--- config.mk ---
export PLATFORM = ihp-sg13g2
export DESIGN_NAME = rv_mem_arbiter
export DESIGN_NICKNAME = d
export VERILOG_FILES = /design/src/rtl/rv_mem_arbiter.sv
export SDC_FILE = /design/constraint.sdc
export NUM_CORES = 1
export LEC_CHECK = 0
export ABC_AREA = 0
export CORE_AREA = 20 20 154 157
export DETAILED_ROUTE_END_ITERATION = 10
export DIE_AREA = 0 0 174 177
export DONT_BUFFER_PORTS = 1
export HOLD_SLACK_MARGIN = 0.15
export PLACE_DENSITY = 0.42
export REMOVE_ABC_BUFFERS = 1
export SETUP_SLACK_MARGIN = 0.2
export SLEW_MARGIN = 20
export SYNTH_ARGS = -nofsm -noshare
export SYNTH_HDL_FRONTEND = slang
export SYNTH_SLANG_ARGS = --single-unit
--- constraint.sdc ---
create_clock -name clk -period 1.54 [get_ports clk]
set_clock_uncertainty 0.2 [all_clocks]
set_input_delay 0.308 -clock clk [delete_from_list [all_inputs] [get_ports clk]]
set_output_delay 0.308 -clock clk [all_outputs]
set_load 0.05 [all_outputs]
--- src/rtl/rv_mem_arbiter.sv ---
// rv_mem_arbiter: shares one unified memory port between the IF fetch stage
// and the MEM load/store stage. Grants are combinational from the registered
// state. Reads are sequenced with a fixed-latency counter. Read data is steered
// back to whichever stage owns the read in flight. A starvation counter lets a
// fetch win over continuous data traffic.

module rv_mem_arbiter #(
  parameter int unsigned ADDR_W     = 64,
  parameter int unsigned MEM_LAT    = 1,
  parameter int unsigned STARVE_MAX = 4
) (
  input  logic              clk,
  input  logic              rstn,

  input  logic              if_req_i,
  input  logic [ADDR_W-1:0] if_addr_i,
  output logic              if_gnt_o,
  output logic              if_rvalid_o,
  output logic [31:0]       if_rdata_o,

  input  logic              d_req_i,
  input  logic              d_we_i,
  input  logic [ADDR_W-1:0] d_addr_i,
  input  logic [63:0]       d_wdata_i,
  input  logic [7:0]        d_strobe_i,
  output logic              d_gnt_o,
  output logic              d_rvalid_o,
  output logic [63:0]       d_rdata_o,

  output logic              mem_en_o,
  output logic              mem_we_o,
  output logic [ADDR_W-1:0] mem_addr_o,
  output logic [63:0]       mem_wdata_o,
  output logic [7:0]        mem_strobe_o,
  input  logic [63:0]       mem_rdata_i,

  output logic              busy_o
);

  localparam int unsigned LAT_W = 3;
  localparam int unsigned STV_W = 4;

  localparam logic S_IDLE = 1'b0;
  localparam logic S_WAIT = 1'b1;

  localparam logic OWN_IF = 1'b0;
  localparam logic OWN_D  = 1'b1;

  logic             state_q,  state_d;
  logic [LAT_W-1:0] lat_q,    lat_d;
  logic [STV_W-1:0] starve_q, starve_d;
  logic             owner_q,  owner_d;
  logic             half_q,   half_d;

  logic             if_gnt_c;
  logic             d_gnt_c;
  logic             rsp_c;
  logic             unused_c;

  // Byte-offset bits of the fetch address are never used: fetch reads the
  // whole 8-byte word and only bit 2 picks the half.
  assign unused_c = ^if_addr_i[1:0];

  // Grant selection: only in IDLE, data wins unless fetch has been starved
  always_comb begin
    if_gnt_c = 1'b0;
    d_gnt_c  = 1'b0;
    if (rstn && (state_q == S_IDLE)) begin
      if (if_req_i && d_req_i) begin
        if (starve_q == STV_W'(STARVE_MAX)) begin
          if_gnt_c = 1'b1;
        end else begin
          d_gnt_c = 1'b1;
        end
      end else if (if_req_i) begin
        if_gnt_c = 1'b1;
      end else if (d_req_i) begin
        d_gnt_c = 1'b1;
      end
    end
  end

  // Response cycle: the last WAIT cycle, when the counter is down to one
  assign rsp_c = rstn && (state_q == S_WAIT) && (lat_q <= LAT_W'(1));

  // Next-state logic for the FSM, latency counter, owner and half-select
  always_comb begin
    state_d = state_q;
    lat_d   = lat_q;
    owner_d = owner_q;
    half_d  = half_q;
    if (state_q == S_IDLE) begin
      if (if_gnt_c) begin
        owner_d = OWN_IF;
        half_d  = if_addr_i[2];
        lat_d   = LAT_W'(MEM_LAT);
        state_d = S_WAIT;
      end else if (d_gnt_c && !d_we_i) begin
        owner_d = OWN_D;
        lat_d   = LAT_W'(MEM_LAT);
        state_d = S_WAIT;
      end
    end else begin
      lat_d = lat_q - LAT_W'(1);
      if (lat_q <= LAT_W'(1)) begin
        lat_d   = '0;
        state_d = S_IDLE;
      end
    end
  end

  // Starvation counter: counts denied fetch cycles, saturating, cleared on grant
  always_comb begin
    starve_d = starve_q;
    if (if_gnt_c) begin
      starve_d = '0;
    end else if (if_req_i && (starve_q != STV_W'(STARVE_MAX))) begin
      starve_d = starve_q + STV_W'(1);
    end
  end

  // State registers with asynchronous active-low reset
  always_ff @(posedge clk or negedge rstn) begin
    if (!rstn) begin
      state_q  <= S_IDLE;
      lat_q    <= '0;
      starve_q <= '0;
      owner_q  <= OWN_IF;
      half_q   <= 1'b0;
    end else begin
      state_q  <= state_d;
      lat_q    <= lat_d;
      starve_q <= starve_d;
      owner_q  <= owner_d;
      half_q   <= half_d;
    end
  end

  // Memory port mux: driven from the granted requester, all zero otherwise
  always_comb begin
    mem_en_o     = 1'b0;
    mem_we_o     = 1'b0;
    mem_addr_o   = '0;
    mem_wdata_o  = '0;
    mem_strobe_o = '0;
    if (if_gnt_c) begin
      mem_en_o   = 1'b1;
      mem_addr_o = {if_addr_i[ADDR_W-1:3], 3'b000};
    end else if (d_gnt_c) begin
      mem_en_o   = 1'b1;
      mem_addr_o = d_addr_i;
      if (d_we_i) begin
        mem_we_o     = 1'b1;
        mem_wdata_o  = d_wdata_i;
        mem_strobe_o = d_strobe_i;
      end
    end
  end

  assign if_gnt_o    = if_gnt_c;
  assign d_gnt_o     = d_gnt_c;

  assign if_rvalid_o = rsp_c && (owner_q == OWN_IF);
  assign d_rvalid_o  = rsp_c && (owner_q == OWN_D);

  // Read data steering; zero outside the owner's response cycle
  assign if_rdata_o  = !if_rvalid_o ? 32'd0 :
                       (half_q ? mem_rdata_i[63:32] : mem_rdata_i[31:0]);
  assign d_rdata_o   = d_rvalid_o ? mem_rdata_i : 64'd0;

  assign busy_o      = rstn && (state_q == S_WAIT);

endmodule

Word level (Yosys, flattened, before mapping)
Index checks and enable logic that the tools add are counted.
Widths: inputs -> output; s select.
{"block": "classes", "addsub": 2, "multipliers": 0, "div_mod_pow": 0, "magnitude_cmp": 1, "eq_ne": 2, "shifts": 0, "mux": 37, "bitwise": 2, "n_reduce_logical": 14}
{"op": "$mux 64", "n": 6}
{"op": "$mux 32", "n": 2}
{"op": "$mux 8", "n": 3}
{"op": "$mux 1", "n": 20}
{"op": "$mux 3", "n": 4}
{"op": "$logic_and 1x1->1", "n": 8}
{"op": "$mux 4", "n": 2}
{"op": "$add 4x1->4 const B", "n": 1}
{"op": "$eq 4x3->1 const B", "n": 1}
{"op": "$ne 4x3->1 const B", "n": 1}
{"op": "$reduce_and 2->1", "n": 2}
{"op": "$reduce_bool 2->1", "n": 2}
{"op": "$le 3x1->1 const B", "n": 1}
{"op": "$reduce_bool 3->1", "n": 1}
{"op": "$sub 3x1->3 const B", "n": 1}
{"op": "$not 1->1", "n": 2}
{"op": "$logic_not 1->1", "n": 1}
{"block": "totals", "reg_bits": 10, "latch_bits": 0, "mem_bits_rw": 0, "romBits": 0, "in_bits": 269, "output_inout_bits": 239, "wordCells": 63, "memories": 0}

Depth between registers and ports, before layout
{"block": "depth", "ltp_word": 8, "mapped_depth": 8, "ltp_nobuf": 4}

Worst setup path after synthesis
No wires, ideal clock.
{"block": "synth_path", "path_kind": "input to output", "start": "input rstn", "end": "output d_rdata_o[54]", "t_arrival_ns": 1.273, "t_required_ns": 1.032, "slack_ns": -0.241, "stages": 6, "path_buffers": 2, "path_cell_list": "and2_1 -> and2_1 -> and2_1 -> buf_1 -> buf_2 -> and2_1"}
{"block": "synth_between", "elab_chain_cells": 4}
{"element": "from (decl)", "line_no": "13", "rtl": "input logic rstn,"}
{"element": "$logic_and 1x1->1 (2 in a row)", "line_no": "84", "rtl": "assign rsp_c = rstn && (state_q == S_WAIT) && (lat_q <= LAT_W'(1));"}
{"element": "$logic_and 1x1->1", "line_no": "164", "rtl": "assign d_rvalid_o = rsp_c && (owner_q == OWN_D);"}
{"element": "net d_rvalid_o", "line_no": "27", "rtl": "output logic d_rvalid_o,"}
{"element": "$mux 64", "line_no": "169", "rtl": "assign d_rdata_o = d_rvalid_o ? mem_rdata_i : 64'd0;"}
{"element": "to (decl)", "line_no": "28", "rtl": "output logic [63:0] d_rdata_o,"}
The timed path passes the listed nets, and every way through them passes these cells.

Worst setup path in the final report
{"block": "layout_path", "start": "register starve_q[3]", "end": "output mem_addr_o[46]"}
{"block": "layout_between", "elab_chain_cells": 6, "word_cells_on_any_way": 9, "cone_classes": "eq/ne (1); mux (8)"}
{"element": "from (decl)", "line_no": "51", "rtl": "logic [STV_W-1:0] starve_q, starve_d;"}
{"element": "from (signal assigned)", "line_no": "133", "rtl": "starve_q <= starve_d;"}
{"element": "$eq 4x3->1 (*)", "line_no": "70", "rtl": "if (starve_q == STV_W'(STARVE_MAX)) begin"}
{"element": "$mux 1", "line_no": "70"}
{"element": "$mux 1", "line_no": "69", "rtl": "if (if_req_i && d_req_i) begin"}
{"element": "$mux 1", "line_no": "68", "rtl": "if (rstn && (state_q == S_IDLE)) begin"}
{"element": "$mux 64", "line_no": "149", "rtl": "end else if (d_gnt_c) begin"}
{"element": "$mux 64 (*)", "line_no": "146", "rtl": "if (if_gnt_c) begin"}
{"element": "to (decl)", "line_no": "32", "rtl": "output logic [ADDR_W-1:0] mem_addr_o,"}
Every way passes the cells marked *; elsewhere a longest branch is shown, timed or not.

==> flow_summary_export.csv <==
group,metric,value,unit
placement,dp_hpwl,33500,um
timing,drv_fanout,0,
timing,slew_headroom,0.906,
timing,worst_pin_slew,236,ps
cts,cts_made_buffers,3,
min_path,min_to,"starve_q[1]",
route,drt_wl_total,45700,um
route,routed_via_density,6.88,
setup_path,r2r_start,"starve_q[3]",
min_path,hold_path_class,"in -> reg",
route,vias,6140,
pwr,ir_drop,0.00535,V
pwr,internal_power,2.03,mW
run_status,violations,"negative setup slack",
route,drc_errors,0,
global_routing,overflow,0,
synth,synth_cells,551,
pwr,pwr-share-comb,0.831,
timing,fin_crit,1940,ps
floorplanning,die_x,174,um
flow_run,cap_violations,0,
global_routing,grt_start_max_net_pins,71,
setup_path,critPathMaxFanout,7,
timing,period_share,1.26,
cts,htreeDepth,1,
timing,setup_viol,244,
pwr,switchingPower,1.66,mW
synth,syn_area,5680,um^2
global_routing,gr-usage-all-layers,0.175,
setup_path,rr_endpoint,"state_q",
route,final_antenna_net_count,0,
route,drt-pass1-iter-count,5,
floorplanning,design.die.area,30800,um^2
pwr,power.share.clock,0.035,
layout,post_layout_nonfiller_instances,892,
placement,portBuffers,0,
setup_path,critPathMaxStageDelay,190,ps
timing,rsz0062_at_grt,"true",
layout,nets,1163,
timing,layout_setup_ws,-402,ps
cts,cts_tree,"done",
floorplanning,ios,508,
cts,clock-sinks,10,
layout,diodes,0,
cts,clk_pin_slew,40,ps
synth,syn_area_per_cell,10.3,um^2
pwr,seq_power_share,0.134,
timing,maxSlewViolCount,0,
timing,finalHoldViolations,0,
timing,tns,-50640,ps
min_path,whs_path_depth,4,
setup_path,critPathKind,"reg -> out",
placement,place_area,11500,um^2
synth,synth-seq-cells,10,
setup_path,crit_family,"buffers and inverters",
setup_path,regToRegSetupSlack,-280,ps
floorplanning,die_h,177,um
setup_path,setup.worst_path.end_class,"output pin",
placement,place_congestion,0.783,
setup_path,critPathLaunchType,"flip-flop",
global_routing,antenna_found_initial,0,
timing,fmaxAchievable,0.515,GHz
cts,cts_max_path_buffers,2,
pwr,power_per_cell_area,255,nW/um^2
layout,drive_gt1_frac,0.548,
layout,area_delta_synth_final,154,%
synth,yosysSeqAreaShare,0.0862,
floorplanning,n_tap_cell,0,
cts,clkLatencyLatePin,170,ps
floorplanning,initial_core_util,0.322,
setup_path,worst_r2r_path_depth,17,
setup_path,crit_arrival,1430,ps
cts,root_buffer,"buf_4",
pwr,leakage,497,nW
route,wl_per_cell,51.2,um
min_path,min-delay-start,"if_req_i",
placement,placed_cells,829,
setup_path,cp.depth,10,
setup_path,critPathRequiredTime,1030,ps
placement,post-place-ws,-316,ps
floorplanning,core,17700,um^2
setup_path,critPathSlowestCell,"dfrbpq_2",
setup_path,cp_cell_sequence,"nand2b_1 > buf_2 > o21ai_1 > buf_8 > buf_16 > buf_16 > buf_1 > nand3_1 > a21oi_2 > buf_8",
run_status,status,"finished, violations left",
layout,nFillCells,558,
setup_path,critPathBufInv,6,
pwr,swShare,0.449,
floorplanning,rows,35,
global_routing,grt_pass1_vias,5493,
global_routing,grt_pass1_wl,56200,um
synth,ys_types,24,
route,drt_iter0_markers,587,
synth,yosys_warnings,1,
layout,final_area,14400,um^2
[cell usage in the layout, fill, tap and decap left out, drive strengths merged]
cell type | Yosys | final
a22oi | 2 | 2
xor2 | 2 | 2
nand3 | 123 | 123
a221oi | 1 | 1
nor2b | 36 | 36
or2 | 2 | 2
a21o | 1 | 1
nand2 | 4 | 4
and2 | 144 | 144
o21ai | 7 | 7
nor2 | 40 | 40
a21oi | 95 | 95
dlygate4sd3 | 0 | 8
mux2 | 1 | 1
inv | 4 | 4
nand2b | 4 | 4
dfrbpq | 10 | 10
and4 | 1 | 1
buf | 67 | 400
nand3b | 2 | 2
nand4 | 1 | 1
and3 | 4 | 4
[worst max-delay path by stage]
| stage | start | slack [ps] | to |
|---|---|---|---|
| after floorplan | if_req_i | -1710 | mem_strobe_o[0] |
| after detailed placement | if_req_i | -320 | mem_addr_o[23] |
| after CTS | starve_q[3] | -260 | mem_addr_o[33] |
| final | starve_q[3] | -400 | mem_addr_o[46] |
| after global routing | starve_q[3] | -470 | mem_addr_o[57] |
| after global placement | if_req_i | -240 | mem_addr_o[2] |
[registers in the layout, summed over array words and instances, names as in the netlist]
register and count:
half_q 1, lat_q 3, starve_q 4, state_q 1, owner_q 1
[per-stage QoR]
stage | total power, mW | hold slack, ps | util
2_1_floorplan | 1.58 | 71.1 | -
3_3_place_gp | 2.73 | 82.2 | 0.653
3_5_place_dp | 2.79 | 96.3 | 0.654
4_1_cts | 3.34 | 151 | 0.770
5_1_grt | 3.80 | 181 | 0.817
6_report | 3.68 | 153 | 0.817
[synthesized netlist by cell type (all sizes together)]
cell type	instances	share of area
o21ai	7	0.011
a21o	1	0.0022
nor2b	36	0.058
xor2	2	0.0051
a22oi	2	0.0038
and3	4	0.0089
mux2	1	0.0032
and4	1	0.0026
a221oi	1	0.0026
dfrbpq	10	0.086
buf	67	0.16
and2	144	0.23
or2	2	0.0032
a21oi	95	0.15
nand2b	4	0.0064
nand3b	2	0.0045
nand4	1	0.0019
nor2	40	0.051
nand2	4	0.0051
nand3	123	0.20
inv	4	0.0038
[power by group through the flow]
| stage | sequential (mW) | combinational (mW) | clock, mW |
|---|---|---|---|
| 6_report | 0.493 | 3.06 | 0.130 |
| 5_1_grt | 0.499 | 3.17 | 0.139 |
| 4_1_cts | 0.489 | 2.72 | 0.130 |
| 3_5_place_dp | 0.490 | 2.30 | 0 |
| 3_3_place_gp | 0.487 | 2.24 | 0 |
| 2_1_floorplan | 0.547 | 1.03 | 0 |
[worst min-delay path, cell delays in order]
cell	delay [ps]
nand3b_1	40
o21ai_1	50
o21ai_1	40
o21ai_1	40
[layout make-up]
type	count	area [um^2]	share of cell area
Inverter	4	34.5	0.00239
Clock buffer	3	43.5	0.00302
Timing Repair Buffer	405	9040	0.626
Multi-Input combinational cell	470	4820	0.334
Sequential cell	10	497	0.0345
[cells by family (layout without fill, tap and decap cells)]
kind of cell,Yosys count,in the layout,share of synthesized area
buffers and inverters,71,412,0.166
AND/OR/NAND/NOR,361,361,0.568
multiplexers,1,1,0.00319
AO/OA/AOI/OAI,106,106,0.171
flip-flops,10,10,0.0862
XOR/XNOR,2,2,0.00511
[timing repair]
item | 4_1_cts | 5_1_grt
gates resized for setup | 212 | 94
hold buffers | 8 | 0
setup endpoints to repair | 241 | 246
endpoints found under the hold margin | 15 | 0
pin swaps | 294 | 41
setup buffers | 32 | 19
[layer usage]
| layer | part of all wire | wire, um | track usage | up-vias |
|---|---|---|---|---|
| Metal1 | - | - | - | 2537 |
| Metal2 | 0.50 | 22900 | 0.462 | 3005 |
| Metal3 | 0.39 | 17700 | 0.247 | 571 |
| Metal4 | 0.10 | 4720 | 0.0194 | 27 |
| Metal5 | 0.0055 | 249 | 0 | - |
Note: power is estimated with default switching activity, not from simulation.
